[src/rtl/axis_tx_pkt_arbiter.sv]
`default_nettype none
// ============================================================================
//  Module   : axis_tx_pkt_arbiter
//  Summary  : Packet-granular 2:1 AXI-Stream arbiter for the CMAC TX path.
//             Round-robin grant on packet boundaries, lock until tlast,
//             per-source completed-packet counters.
//  Options  : AXIS_TX_ARB_OUT_REG_EN - 2-entry skid register on m_axis_*,
//             source tready decoupled from m_axis_tready.
//  Revision : 1.0 - initial release
// ============================================================================
module axis_tx_pkt_arbiter #(
    parameter int DATA_WIDTH = 512,
    parameter int KEEP_WIDTH = 64,
    parameter int USER_WIDTH = 1
) (
    input  logic                  CLK,
    input  logic                  RST_N,

    input  logic                  s0_axis_tvalid,
    output logic                  s0_axis_tready,
    input  logic                  s0_axis_tlast,
    input  logic [DATA_WIDTH-1:0] s0_axis_tdata,
    input  logic [KEEP_WIDTH-1:0] s0_axis_tkeep,
    input  logic [USER_WIDTH-1:0] s0_axis_tuser,

    input  logic                  s1_axis_tvalid,
    output logic                  s1_axis_tready,
    input  logic                  s1_axis_tlast,
    input  logic [DATA_WIDTH-1:0] s1_axis_tdata,
    input  logic [KEEP_WIDTH-1:0] s1_axis_tkeep,
    input  logic [USER_WIDTH-1:0] s1_axis_tuser,

    output logic                  m_axis_tvalid,
    input  logic                  m_axis_tready,
    output logic                  m_axis_tlast,
    output logic [DATA_WIDTH-1:0] m_axis_tdata,
    output logic [KEEP_WIDTH-1:0] m_axis_tkeep,
    output logic [USER_WIDTH-1:0] m_axis_tuser,

    input  logic [1:0]            src_en,
    output logic                  grant_valid,
    output logic                  grant_idx,
    output logic [31:0]           pkt_cnt0,
    output logic [31:0]           pkt_cnt1
);

    typedef enum logic [1:0] {
        ST_IDLE  = 2'd0,
        ST_LOCK0 = 2'd1,
        ST_LOCK1 = 2'd2
    } state_t;

    state_t                r_state;
    logic                  r_rr_last;
    logic                  r_grant_valid;
    logic                  r_grant_idx;
    logic [31:0]           r_pkt_cnt0;
    logic [31:0]           r_pkt_cnt1;
    logic                  r_run;

    logic                  w_cand0;
    logic                  w_cand1;
    logic                  w_act;
    logic                  w_sel;
    logic                  w_sel_valid;
    logic                  w_sel_last;
    logic [DATA_WIDTH-1:0] w_sel_data;
    logic [KEEP_WIDTH-1:0] w_sel_keep;
    logic [USER_WIDTH-1:0] w_sel_user;
    logic                  w_up_ready;
    logic                  w_up_xfer;

    // Run flag: keeps every combinational output quiet while reset is held,
    // since the grant itself is a function of live source inputs.
    always_ff @(posedge CLK or negedge RST_N) begin
        if (!RST_N) begin
            r_run <= 1'b0;
        end else begin
            r_run <= 1'b1;
        end
    end

    // Grant selection: locked source, or round-robin among enabled candidates.
    always_comb begin
        w_cand0 = s0_axis_tvalid & src_en[0];
        w_cand1 = s1_axis_tvalid & src_en[1];
        w_act   = 1'b0;
        w_sel   = 1'b0;
        case (r_state)
            ST_LOCK0: begin
                w_act = 1'b1;
                w_sel = 1'b0;
            end
            ST_LOCK1: begin
                w_act = 1'b1;
                w_sel = 1'b1;
            end
            default: begin
                w_act = w_cand0 | w_cand1;
                w_sel = (w_cand0 & w_cand1) ? ~r_rr_last : w_cand1;
            end
        endcase
        w_act = w_act & r_run;
    end

    // Payload mux of the granted source; all zero when nothing is granted.
    always_comb begin
        w_sel_valid = 1'b0;
        w_sel_last  = 1'b0;
        w_sel_data  = '0;
        w_sel_keep  = '0;
        w_sel_user  = '0;
        if (w_act) begin
            if (w_sel) begin
                w_sel_valid = s1_axis_tvalid;
                w_sel_last  = s1_axis_tlast;
                w_sel_data  = s1_axis_tdata;
                w_sel_keep  = s1_axis_tkeep;
                w_sel_user  = s1_axis_tuser;
            end else begin
                w_sel_valid = s0_axis_tvalid;
                w_sel_last  = s0_axis_tlast;
                w_sel_data  = s0_axis_tdata;
                w_sel_keep  = s0_axis_tkeep;
                w_sel_user  = s0_axis_tuser;
            end
        end
    end

    assign w_up_xfer      = w_sel_valid & w_up_ready;
    assign s0_axis_tready = w_act & ~w_sel & w_up_ready;
    assign s1_axis_tready = w_act &  w_sel & w_up_ready;

`ifdef AXIS_TX_ARB_OUT_REG_EN
    localparam int PW = DATA_WIDTH + KEEP_WIDTH + USER_WIDTH + 1;

    logic [PW-1:0] r_buf [0:1];
    logic          r_wptr;
    logic          r_rptr;
    logic [1:0]    r_count;
    logic [PW-1:0] w_beat;
    logic          w_pop;

    assign w_beat     = {w_sel_last, w_sel_user, w_sel_keep, w_sel_data};
    // Space check depends only on occupancy, never on m_axis_tready.
    assign w_up_ready = (r_count != 2'd2);
    assign w_pop      = (r_count != 2'd0) & m_axis_tready;

    // Two-entry skid FIFO between the mux and the output port.
    always_ff @(posedge CLK or negedge RST_N) begin
        if (!RST_N) begin
            r_buf[0] <= '0;
            r_buf[1] <= '0;
            r_wptr   <= 1'b0;
            r_rptr   <= 1'b0;
            r_count  <= 2'd0;
        end else begin
            if (w_up_xfer) begin
                r_buf[r_wptr] <= w_beat;
                r_wptr        <= ~r_wptr;
            end
            if (w_pop) begin
                r_rptr <= ~r_rptr;
            end
            case ({w_up_xfer, w_pop})
                2'b10:   r_count <= r_count + 2'd1;
                2'b01:   r_count <= r_count - 2'd1;
                default: r_count <= r_count;
            endcase
        end
    end

    assign m_axis_tvalid = (r_count != 2'd0);
    assign {m_axis_tlast, m_axis_tuser, m_axis_tkeep, m_axis_tdata} = r_buf[r_rptr];
`else
    assign w_up_ready    = m_axis_tready;
    assign m_axis_tvalid = w_sel_valid;
    assign m_axis_tlast  = w_sel_last;
    assign m_axis_tdata  = w_sel_data;
    assign m_axis_tkeep  = w_sel_keep;
    assign m_axis_tuser  = w_sel_user;
`endif

    // Packet lock FSM, round-robin pointer, grant status and packet counters.
    always_ff @(posedge CLK or negedge RST_N) begin
        if (!RST_N) begin
            r_state       <= ST_IDLE;
            r_rr_last     <= 1'b1;
            r_grant_valid <= 1'b0;
            r_grant_idx   <= 1'b0;
            r_pkt_cnt0    <= 32'd0;
            r_pkt_cnt1    <= 32'd0;
        end else if (w_up_xfer) begin
            if (w_sel_last) begin
                // End of packet (also covers 1-beat packets taken from IDLE).
                r_state       <= ST_IDLE;
                r_grant_valid <= 1'b0;
                r_rr_last     <= w_sel;
                if (w_sel) begin
                    r_pkt_cnt1 <= r_pkt_cnt1 + 32'd1;
                end else begin
                    r_pkt_cnt0 <= r_pkt_cnt0 + 32'd1;
                end
            end else if (r_state == ST_IDLE) begin
                r_state       <= w_sel ? ST_LOCK1 : ST_LOCK0;
                r_grant_valid <= 1'b1;
                r_grant_idx   <= w_sel;
            end
        end
    end

    assign grant_valid = r_grant_valid;
    assign grant_idx   = r_grant_idx;
    assign pkt_cnt0    = r_pkt_cnt0;
    assign pkt_cnt1    = r_pkt_cnt1;

endmodule
`default_nettype wire

[config.mk]
export PLATFORM = ihp-sg13g2
export DESIGN_NAME = axis_tx_pkt_arbiter
export DESIGN_NICKNAME = d
export VERILOG_FILES = /design/src/rtl/axis_tx_pkt_arbiter.sv
export SDC_FILE = /design/constraint.sdc
export NUM_CORES = 1
export LEC_CHECK = 0
export BUFFER_PORTS_ARGS = -buffer_cell sg13g2_buf_2
export CAP_MARGIN = 10
export CORE_AREA = 17 17 606 609
export DETAILED_ROUTE_END_ITERATION = 8
export DIE_AREA = 0 0 623 626
export GPL_TIMING_DRIVEN = 0
export PLACE_DENSITY = 0.3
export SETUP_SLACK_MARGIN = 0.2
export SLEW_MARGIN = 15
export SYNTH_ARGS = -nofsm -noshare
export SYNTH_HDL_FRONTEND = slang
export SYNTH_SLANG_ARGS = --single-unit
export TNS_END_PERCENT = 10
[constraint.sdc]
create_clock -name CLK -period 1.45 [get_ports CLK]
set_input_delay 0.145 -clock CLK [delete_from_list [all_inputs] [get_ports CLK]]
set_output_delay 0.145 -clock CLK [all_outputs]
set_load 0.005 [all_outputs]
==> results of run 1 <==
## where the power goes
part / internal (W) / total (W) / switching, W
combinational: 0.0122 / 0.0260 / 0.0138
sequential: 0.00276 / 0.00281 / 0.0000578
clock: 0.00171 / 0.00250 / 0.000772
## synth_stat cells, types with 7 or more instances
master and instances:
a21oi_1 581, buf_4 66, inv_1 19, nor2_1 13, nand2_1 1176, buf_1 60, and2_1 9, nor4_2 7
xnor2_1 53, nand3_1 25, buf_2 79, dfrbpq_1 70, nor3_1 11, nand4_1 20, buf_8 26, xor2_1 12
## per-stage QoR
stage / total power, W / setup slack [ps]
6_report: 0.0314 / -798
5_1_grt: 0.0332 / -909
4_1_cts: 0.0290 / -636
3_5_place_dp: 0.0213 / -1930
3_3_place_gp: 0.0202 / -860
2_1_floorplan: 0.00954 / 182
## per-layer routing
layer / track usage [%] / wire length [um]
Metal5: 0.166 / 1840
Metal4: 0.752 / 14600
Metal2: 25.6 / 175000
Metal3: 16.9 / 148000
## worst max-delay path, stage by stage (launching register included)
cell and delay (ps):
dfrbpq_1 190, buf_8 80, and3_1 100, buf_2 80
a21o_1 120, buf_1 70, buf_1 70, buf_2 70
buf_2 60, buf_2 60, buf_2 60, buf_2 60
buf_2 60, buf_2 70, buf_2 70, buf_2 70
buf_2 70, buf_2 80, buf_2 70, buf_1 60
nand4_1 120, buf_4 150, nor4_2 140, xnor2_1 120
## worst min-delay path by stage
stage	from	to	slack [ps]	cells past startpoint
after floorplan	RST_N	grant_idx	240	0
final	s1_axis_tlast	r_state[1]	190	4
after global placement	pkt_cnt1[31]	pkt_cnt1[31]	280	1
after global routing	s1_axis_tlast	r_state[1]	170	4
after detailed placement	pkt_cnt1[31]	pkt_cnt1[31]	270	1
after CTS	s1_axis_tlast	r_state[1]	150	4
## cell usage in the layout (no fill, tap or decap), types with 25 or more instances in the layout
cell / instances
buf_16: 114
a21oi_2: 256
nand2_1: 879
nand3_1: 25
inv_1: 29
buf_8: 166
buf_1: 111
buf_4: 104
buf_2: 1839
a21oi_1: 327
xnor2_1: 53
dfrbpq_1: 70
antennanp: 31
nand2_2: 297
## registers in the layout, summed over array words and instances (netlist names)
name,cells
r_rr_last,1
grant_valid,1
pkt_cnt0,32
r_state,2
pkt_cnt1,32
r_run,1
grant_idx,1
## timing repair
action / in CTS / in global routing
setup buffers: 47 / 26
endpoints found under the setup margin: 647 / 650
gates resized for setup: 909 / 389
pin swaps: 152 / 120
hold buffers: 0 / 0
## logic make-up (layout without fill, tap and decap cells)
kind of cell | after synthesis | after routing | synth area share (%)
flops | 70 | 70 | 15.3
compound gates | 596 | 596 | 24.3
xor+xnor | 65 | 65 | 4.21
simple gates | 1288 | 1288 | 43.5
other cells | 1 | 32 | 0.0324
buf+inv | 251 | 2364 | 12.7
## cell type report
| type | instances | area (um2) |
|---|---|---|
| fill | 26500 | 297000 |
| timing repair buffer | 2086 | 22800 |
| multi-input combinational | 1949 | 18600 |
| buffer | 231 | 4470 |
| sequential | 70 | 3430 |
| clock buffer | 17 | 771 |
| antenna | 31 | 169 |
| inverter | 20 | 111 |
| clock inverter | 10 | 54.4 |
| tie | 1 | 7.26 |
==> summary.md, run 1 <==
| Metric | Value |
|---|---|
| Slew Viols, Final | `0` |
| Routed via count | `26.7k` |
| Hold Crit Class | `input pin to flop` |
| CTS H-tree depth | `4` |
| Total global routing overflow | `0` |
| Worst-path clk slew | `30 ps` |
| CP startpoint | `r_state[1]` |
| CTS buffer count | `17` |
| Initial Utilization | `6.45%` |
| RSZ-0062 raised after global routing | `true` |
| Largest net degree at the start of global routing | `17` |
| Total Wirelength | `340000 um` |
| Final Core Density | `14.5%` |
| GRT Overall Usage | `10.6%` |
| Share of cells above drive strength 1 | `63.7%` |
| Non-Filler Instances | `4415` |
| Total core area | `347000 um2` |
| Tmin final | `2250 ps` |
| Synth warn | `1` |
| Net count after synthesis | `3434` |
| Pre-antenna DRT Iters | `5` |
| Iteration-0 DRC Markers | `2618` |
| Post-synthesis average cell area | `9.86 um2` |
| Gpl congestion | `0.711` |
| Post-DP HPWL | `321000 um` |
| Worst-skew pair later-pin latency | `220 ps` |
| Crit path capture | `pkt_cnt1[28]` |
| Final Cell Area | `50500 um2` |
| Dpl cell area | `40300 um2` |
| Chip Width | `623 um` |
| Number of synthesized register bits | `70` |
| Netlist Area Pre-Place | `22400 um2` |
| CP Data Arrival Time | `2340 ps` |
| Min Hold Slack | `185 ps` |
| Global-route wire length before repair | `397000 um` |
| WP data required | `1540 ps` |
| Critical path peak fanout | `8` |
| Clock buffer depth | `2` |
| Leading area contributor after synthesis | `nand2_1` |
| Max Clk Rate | `445 MHz` |
| CTS tree | `built` |
| Antenna violations before repair | `130` |
| Post-synth top area share | `38.1%` |
| Flop2flop setup slack | `-800 ps` |
| Port Buffers | `1805` |
| Setup_tns | `-309390 ps` |
| Dpl cells | `4283` |
| WS Path Type | `flop to flop` |
| Die area | `390000 um2` |
| Setup ws final | `-798 ps` |
| Crit share post-route | `155%` |
| Drt wl/cell | `77.0 um` |
| CTS root buf | `buf_16` |
| Clk sinks | `70` |
| Max-cap violation count | `0` |
| Synthesized netlist cell count | `2271` |
| Failing checks | `max-fanout violations, negative setup slack` |
| Post-route ant nets | `0` |
| Sequential share of the synthesized area | `15.3%` |
| Row count | `156` |
| PwrDens | `621 nW/um2` |
| Leakage Power | `18800 nW` |
| Vias/cell | `6.05` |
| Ports | `1810` |
| Cell variety after synth | `31` |
| # DRC | `0` |
| Run status | `complete, but fails checks` |
| Fin. Hold Viols | `0` |
| Crit start category | `flop` |
| Dominant synthesized flop cell | `dfrbpq_1` |
| Final setup fails | `631` |
| Worst-Margin Slew | `442 ps` |
| Relative slew slack | `82.4%` |
| Max-fanout violation count | `1` |
| Synth-to-Final Area Change | `125%` |
| Vias in the first global route | `26.5k` |
| Tap Count | `0` |
| Area contributors post-synth | `nand2_1, a21oi_1, dfrbpq_1, buf_4, xnor2_1` |
| Die height | `626 um` |
| Reg-to-reg startpoint | `r_state[1]` |
| Final clock skew | `10.8 ps` |
| VDD IR max | `36.2 mV` |
| R2R depth | `23` |
| Crit. End Element | `flop` |
| Nets | `5539` |
| Reg2Reg Capture Point | `pkt_cnt1[28]` |
Power figures use the tool's default switching activity.
==> inputs of run 2 (changes only) <==
Settings changed: CORE_AREA 17 17 606 609 to 17 17 608 611, DIE_AREA 0 0 623 626 to 0 0 625 628.
==> run 2 against run 1 <==
Net effect: the run still ends with max-fanout violations, negative setup slack unresolved; hold slack better by 7.2 ps; clock-buffer cell count unchanged; sequential power about the same; first-iteration DRC count down 5.9%; clock power about the same; clock skew down 3.2 ps; die area up 0.64%; largest power group unchanged; final cell count about the same; non-clock buffer count up 11; critical path type is now flop to output port.
==> summary.md, run 2 (synthesis gave the netlist of run 1 again) <==
| Metric | Value |
|---|---|
| Min Hold Slack | `192 ps (was 185 ps)` |
| Share of cells above drive strength 1 | `67.8% (was 63.7%)` |
| # DRC | `0 (unchanged)` |
| Clock buffer depth | `2 (unchanged)` |
| Vias/cell | `5.95 (was 6.05)` |
| Synth-to-Final Area Change | `136% (was 125%)` |
| Reg-to-reg startpoint | `r_state[1] (unchanged)` |
| Critical-path cell list | `buf_8, and3_1, buf_2, a21oi_2, buf_1, buf_1, buf_1, buf_1, buf_1, buf_1, buf_1, buf_1, buf_2, buf_8, nor3_2, nand3b_1, inv_1, buf_8 (was buf_8, and3_1, buf_2, a21o_1, buf_1, buf_1, buf_2, buf_2, buf_2, buf_2, buf_2, buf_2, buf_2, buf_2, buf_2, buf_2, buf_2, buf_2, buf_1, nand4_1, buf_4, nor4_2, xnor2_1)` |
| Dpl cells | `4285 (was 4283)` |
| PwrDens | `637 nW/um2 (was 621 nW/um2)` |
| Largest net degree at the start of global routing | `17 (unchanged)` |
| CTS H-tree depth | `4 (unchanged)` |
| Worst-Margin Slew | `388 ps (was 442 ps)` |
| Fin. Hold Viols | `0 (unchanged)` |
| Hold Path End | `r_state[0] (was r_state[1])` |
| Most common cell after layout, fill and taps aside | `buf_2 (unchanged)` |
| Max-fanout violation count | `1 (unchanged)` |
| Vias in the first global route | `26.4k (was 26.5k)` |
| Global-route wire length before repair | `400000 um (was 397000 um)` |
| Final setup fails | `633 (was 631)` |
| Initial Utilization | `6.43% (was 6.45%)` |
| Total global routing overflow | `0 (unchanged)` |
| Most frequent CP cell | `buf_1 (was buf_2)` |
| VDD IR max | `12.6 mV (was 36.2 mV)` |
| Routed via count | `26.2k (was 26.7k)` |
| Max Clk Rate | `508 MHz (was 445 MHz)` |
| Max-cap violation count | `0 (unchanged)` |
| Total Wirelength | `341000 um (was 340000 um)` |
| Reg2Reg Capture Point | `pkt_cnt1[26] (was pkt_cnt1[28])` |
| Critical path peak fanout | `5 (was 8)` |
| Tap Count | `0 (unchanged)` |
| Worst-skew pair later-pin latency | `220 ps (about the same)` |
| Pre-antenna DRT Iters | `5 (unchanged)` |
| CP Data Arrival Time | `1820 ps (was 2340 ps)` |
| Hold-fix buffers, CTS | `0 (unchanged)` |
| Drt wl/cell | `77.3 um (was 77.0 um)` |
| CP max-delay cell | `dfrbpq_1 (unchanged)` |
| Nets | `5550 (was 5539)` |
| Tmin final | `1970 ps (was 2250 ps)` |
| WP data required | `1310 ps (was 1540 ps)` |
| Hold path startpoint | `s0_axis_tvalid (was s1_axis_tlast)` |
| Commonest non-fill, non-tap cells in the layout | `buf_2, nand2_1, nand2_2, a21oi_2, a21oi_1 (was buf_2, nand2_1, a21oi_1, nand2_2, a21oi_2)` |
| Worst-path clk slew | `20 ps (was 30 ps)` |
| Setup_tns | `-226590 ps (was -309390 ps)` |
| Ports | `1810 (unchanged)` |
| CTS buffer count | `17 (unchanged)` |
| Crit start category | `flop (unchanged)` |
| Final clock skew | `7.60 ps (was 10.8 ps)` |
| Non-Filler Instances | `4413 (was 4415)` |
| Post-route ant nets | `0 (unchanged)` |
| Chip Width | `625 um (was 623 um)` |
| Post-DP HPWL | `322000 um (was 321000 um)` |
| Crit share post-route | `136% (was 155%)` |
| RSZ-0062 raised after global routing | `true (unchanged)` |
| CP max stage delay | `180 ps (was 190 ps)` |
| GRT Overall Usage | `10.6% (about the same)` |
| Run status | `complete, but fails checks (unchanged)` |
| Iteration-0 DRC Markers | `2463 (was 2618)` |
| CTS root buf | `buf_16 (unchanged)` |
| Leakage Power | `18800 nW (about the same)` |
| Hold Crit Class | `input pin to flop (unchanged)` |
| Crit. End Element | `output port (was flop)` |
| Worst hold path cell count | `5 (was 4)` |
| Final Cell Area | `52800 um2 (was 50500 um2)` |
| Total core area | `348000 um2 (was 347000 um2)` |
| R2R depth | `19 (was 23)` |
| CTS tree | `built (unchanged)` |
| Dpl cell area | `40300 um2 (about the same)` |
| Setup ws final | `-520 ps (was -798 ps)` |
| CP bufs+invs | `14 (was 18)` |
| Die area | `393000 um2 (was 390000 um2)` |
| Failing checks | `max-fanout violations, negative setup slack (unchanged)` |
| Row count | `156 (unchanged)` |
| Flop2flop setup slack | `-510 ps (was -800 ps)` |
| Clk sinks | `70 (unchanged)` |
| Largest delay share family, worst path | `buffers and inverters (unchanged)` |
| Slew Viols, Final | `0 (unchanged)` |
| Gpl congestion | `0.708 (was 0.711)` |
| Port Buffers | `1805 (unchanged)` |
| Relative slew slack | `84.5% (was 82.4%)` |
| Die height | `628 um (was 626 um)` |
| Antenna violations before repair | `82 (was 130)` |
| # fillers | `26.4k (was 26.5k)` |
| Final Core Density | `15.2% (was 14.5%)` |
| WS Path Type | `flop to output port (was flop to flop)` |
-- run 2: cell count changes in the layout (fill, tap and decap cells not counted), sizes merged --
cell | previous run | this run
buf | 2334 | 2345
antennanp | 31 | 18
-- run 2: how the worst max path moves through the flow --
stage | startpoint | end | cells past startpoint
6_report | r_state[1] | m_axis_tlast | 18
5_1_grt | r_state[1] | m_axis_tlast | 18
4_1_cts | r_state[1] | m_axis_tdata[501] | 15
3_5_place_dp | s0_axis_tvalid | m_axis_tkeep[41] | 11
3_3_place_gp | s0_axis_tvalid | m_axis_tkeep[41] | 8
2_1_floorplan | pkt_cnt1[0] | pkt_cnt1[26] | 9
-- run 2: area by class of cell --
| cell class | instances | area, um2 | area share (%) |
|---|---|---|---|
| timing repair buffer | 2097 | 24000 | 45.5 |
| multi-input combinational | 1949 | 19400 | 36.7 |
| buffer | 231 | 4910 | 9.30 |
| sequential | 70 | 3430 | 6.50 |
| clock buffer | 17 | 771 | 1.46 |
| inverter | 20 | 114 | 0.217 |
| antenna | 18 | 98.0 | 0.186 |
| clock inverter | 10 | 54.4 | 0.103 |
| tie | 1 | 7.26 | 0.0138 |
-- run 2: what timing repair did --
action,in CTS,in global routing
setup endpoints to repair,647,649
gates resized for setup,1040,561
pin swaps,177,177
setup buffers,48,35
-- run 2: where the power goes --
group	internal (W)	switching, W
combinational	0.0137	0.0146
sequential	0.00276	0.0000563
clock	0.00171	0.000760
total	0.0182	0.0154
-- run 2: tightest hold or removal path, stage by stage --
cell,delay (ps)
buf_8,70
o21ai_1,40
a21oi_1,30
nand2_1,40
o21ai_1,40
-- run 2: through the flow --
step	setup slack, ps	total power (W)
after CTS	-535	0.0298
after detailed placement	-1910	0.0215
after global routing	-656	0.0354
final	-520	0.0336
after floorplan	182	0.00954
after global placement	-848	0.0203
-- run 2: metal layers --
metal | wire (um) | share of wire (%) | up-vias | track usage [%]
Metal1 | - | - | 11700 | -
Metal3 | 147000 | 43 | 1056 | 16.5
Metal5 | 1850 | 0.54 | - | 0.188
Metal4 | 12600 | 3.7 | 120 | 0.615
Metal2 | 180000 | 53 | 13400 | 26.0
==> inputs of run 3 (changes only) <==
Settings changed: TNS_END_PERCENT 10 to 20.
==> run 3 against run 2 <==
Net effect: total power up 2.0%; the flow still finishes with violations (max-fanout violations, negative setup slack); wire length about the same; combinational power rose by 2%; final cell count increased by 0.59%; worst setup slack got worse by 2.1 ps; via count increased by 0.89%; clock power about the same; largest power group unchanged; critical path type unchanged; first-iteration DRC count decreased by 3.8%; clock-buffer cell count unchanged; hold slack lost 3.8 ps.
==> summary.md, run 3 (synthesis gave the netlist of run 1 again) <==
| Metric | Value |
|---|---|
| # fillers | `26.3k (was 26.4k)` |
| Max Clk Rate | `507 MHz (was 508 MHz)` |
| Flop2flop setup slack | `-510 ps (about the same)` |
| Total Wirelength | `342000 um (was 341000 um)` |
| Critical path peak fanout | `5 (unchanged)` |
| Hold Crit Class | `input pin to flop (unchanged)` |
| Fin. Hold Viols | `0 (unchanged)` |
| Relative slew slack | `84.4% (was 84.5%)` |
| Global-route wire length before repair | `400000 um (about the same)` |
| CTS root buf | `buf_16 (unchanged)` |
| Final setup fails | `634 (was 633)` |
| Reg power frac | `8.2% (was 8.4%)` |
| Metal4 usage | `0.661% (was 0.615%)` |
| Grt Metal3 use | `16.5% (about the same)` |
| CP max-delay cell | `dfrbpq_1 (unchanged)` |
| Crit start category | `flop (unchanged)` |
| Tmin final | `1970 ps (about the same)` |
| Metal2 Wirelength | `180000 um (about the same)` |
| Synth-to-Final Area Change | `139% (was 136%)` |
| Min Hold Slack | `189 ps (was 192 ps)` |
| Share of cells above drive strength 1 | `68.1% (was 67.8%)` |
| Initial Utilization | `6.43% (unchanged)` |
| Die area | `393000 um2 (unchanged)` |
| Vias/cell | `5.96 (was 5.95)` |
| Tap Count | `0 (unchanged)` |
| Gpl congestion | `0.708 (unchanged)` |
| Comb pwr share | `84.5% (was 84.2%)` |
| Vias in the first global route | `26.4k (about the same)` |
| Post-DP HPWL | `322000 um (unchanged)` |
| Routed via count | `26.5k (was 26.2k)` |
| CP Data Arrival Time | `1830 ps (was 1820 ps)` |
| Iteration-0 DRC Markers | `2370 (was 2463)` |
| Max-fanout violation count | `1 (unchanged)` |
| Setup ws final | `-522 ps (was -520 ps)` |
| WP data required | `1310 ps (about the same)` |
| Worst-skew pair later-pin latency | `220 ps (about the same)` |
| Total core area | `348000 um2 (unchanged)` |
| CTS buffer count | `17 (unchanged)` |
| Die height | `628 um (unchanged)` |
| CTS tree | `built (unchanged)` |
| Final clock skew | `7.52 ps (was 7.60 ps)` |
| Switching share of power | `45.3% (was 45.8%)` |
| CTS H-tree depth | `4 (unchanged)` |
| Setup_tns | `-233150 ps (was -226590 ps)` |
| Port Buffers | `1805 (unchanged)` |
| Ports | `1810 (unchanged)` |
| Power, Total | `0.0343 W (was 0.0336 W)` |
| Clock buffer depth | `2 (unchanged)` |
| RSZ-0062 raised after global routing | `true (unchanged)` |
| Pre-CTS setup slack | `-1910 ps (unchanged)` |
| CP max stage delay | `180 ps (about the same)` |
| Metal4 WL | `13000 um (was 12600 um)` |
| Final Core Density | `15.4% (was 15.2%)` |
| Run status | `complete, but fails checks (unchanged)` |
| Most frequent CP cell | `buf_1 (unchanged)` |
| Max-cap violation count | `0 (unchanged)` |
| PwrDens | `640 nW/um2 (was 637 nW/um2)` |
| Antenna violations before repair | `84 (was 82)` |
| Total global routing overflow | `0 (unchanged)` |
| Leakage Power | `18800 nW (about the same)` |
| Routed wl Metal3 | `146000 um (was 147000 um)` |
| Nets | `5573 (was 5550)` |
| Slew Viols, Final | `0 (unchanged)` |
| Crit share post-route | `136% (about the same)` |
| Row count | `156 (unchanged)` |
| Clock power share | `7.2% (was 7.4%)` |
| Post-route ant nets | `0 (unchanged)` |
| Net Sw Power | `0.0155 W (was 0.0154 W)` |
| GRT Overall Usage | `10.6% (about the same)` |
| Crit. End Element | `output port (unchanged)` |
| Clk sinks | `70 (unchanged)` |
| # DRC | `0 (unchanged)` |
| Metal2 usage | `25.9% (was 26.0%)` |
| Grt peak-use layer | `Metal2 (unchanged)` |
| Most common cell after layout, fill and taps aside | `buf_2 (unchanged)` |
| Worst-path clk slew | `30 ps (was 20 ps)` |
| Drt wl/cell | `76.9 um (was 77.3 um)` |
| Worst-Margin Slew | `392 ps (was 388 ps)` |
| Hold-fix buffers, CTS | `0 (unchanged)` |
| Failing checks | `max-fanout violations, negative setup slack (unchanged)` |
| Internal power | `0.0188 W (was 0.0182 W)` |
| Largest net degree at the start of global routing | `17 (unchanged)` |
| Chip Width | `625 um (unchanged)` |
| WS Path Type | `flop to output port (unchanged)` |
| Pre-antenna DRT Iters | `5 (unchanged)` |
| Commonest non-fill, non-tap cells in the layout | `buf_2, nand2_1, nand2_2, a21oi_2, a21oi_1 (unchanged)` |
| VDD IR max | `21.3 mV (was 12.6 mV)` |
| Critical-path cell list | `buf_8, and3_1, buf_2, a21oi_2, buf_1, buf_1, buf_1, buf_1, buf_1, buf_1, buf_1, buf_1, buf_2, buf_8, nor3_2, nand3b_1, inv_1, buf_8 (unchanged)` |
run 3: cell type report:
cell class	instances	area (um2)	share of cell area [%]
Inverter	20	114	0.213
Antenna cell	21	114	0.213
Clock buffer	17	771	1.44
Buffer	231	5100	9.53
Clock inverter	10	54.4	0.102
Tie cell	1	7.26	0.0136
Multi-Input combinational cell	1949	19400	36.3
Sequential cell	70	3430	6.41
Timing Repair Buffer	2120	24500	45.8
run 3: layer usage:
layer   vias to the layer above  part of all wire [%]
Metal5                        -                  0.61
Metal4                      130                   3.8
Metal3                     1122                    43
Metal2                    13500                    53
Metal1                    11700                     -
run 3: repair_timing:
item / in CTS / in global routing
setup buffers: 50 / 56
gates resized for setup: 1112 / 525
pin swaps: 205 / 198
endpoints found under the hold margin: 0 / 0
endpoints found under the setup margin: 647 / 649
run 3: power by group through the flow:
stage | Sequential, W | Combinational, W | Clock [W]
after floorplan | 0.00283 | 0.00672 | 0
after global placement | 0.00283 | 0.0175 | 0
after detailed placement | 0.00283 | 0.0187 | 0
after CTS | 0.00281 | 0.0249 | 0.00252
after global routing | 0.00282 | 0.0307 | 0.00261
final | 0.00282 | 0.0290 | 0.00249
run 3: through the flow:
step,instance area [um2],cells
floorplan,22400,2271
finish,53600,4439
CTS,48600,4362
global route,53500,4435
detailed placement,40300,4285
global placement,38800,4076
run 3: worst paths after layout:
| check | endpoint | cells after the start | startpoint |
|---|---|---|---|
| min in group asynchronous | r_state[1] | 2 | RST_N |
| max in group asynchronous | pkt_cnt1[17] | 5 | RST_N |
| hold / removal | r_state[0] | 5 | s0_axis_tvalid |
| setup reg to reg | pkt_cnt1[26] | 19 | r_state[1] |
| hold reg to reg | pkt_cnt1[31] | 1 | pkt_cnt1[31] |
| setup / recovery | m_axis_tlast | 18 | r_state[1] |
run 3: worst max-delay path: cells and delay by family (launching register included):
family          cells  cell delay, ps
compound gates      1              90
simple gates        3             320
buf+inv            14            1030
flops               1             180
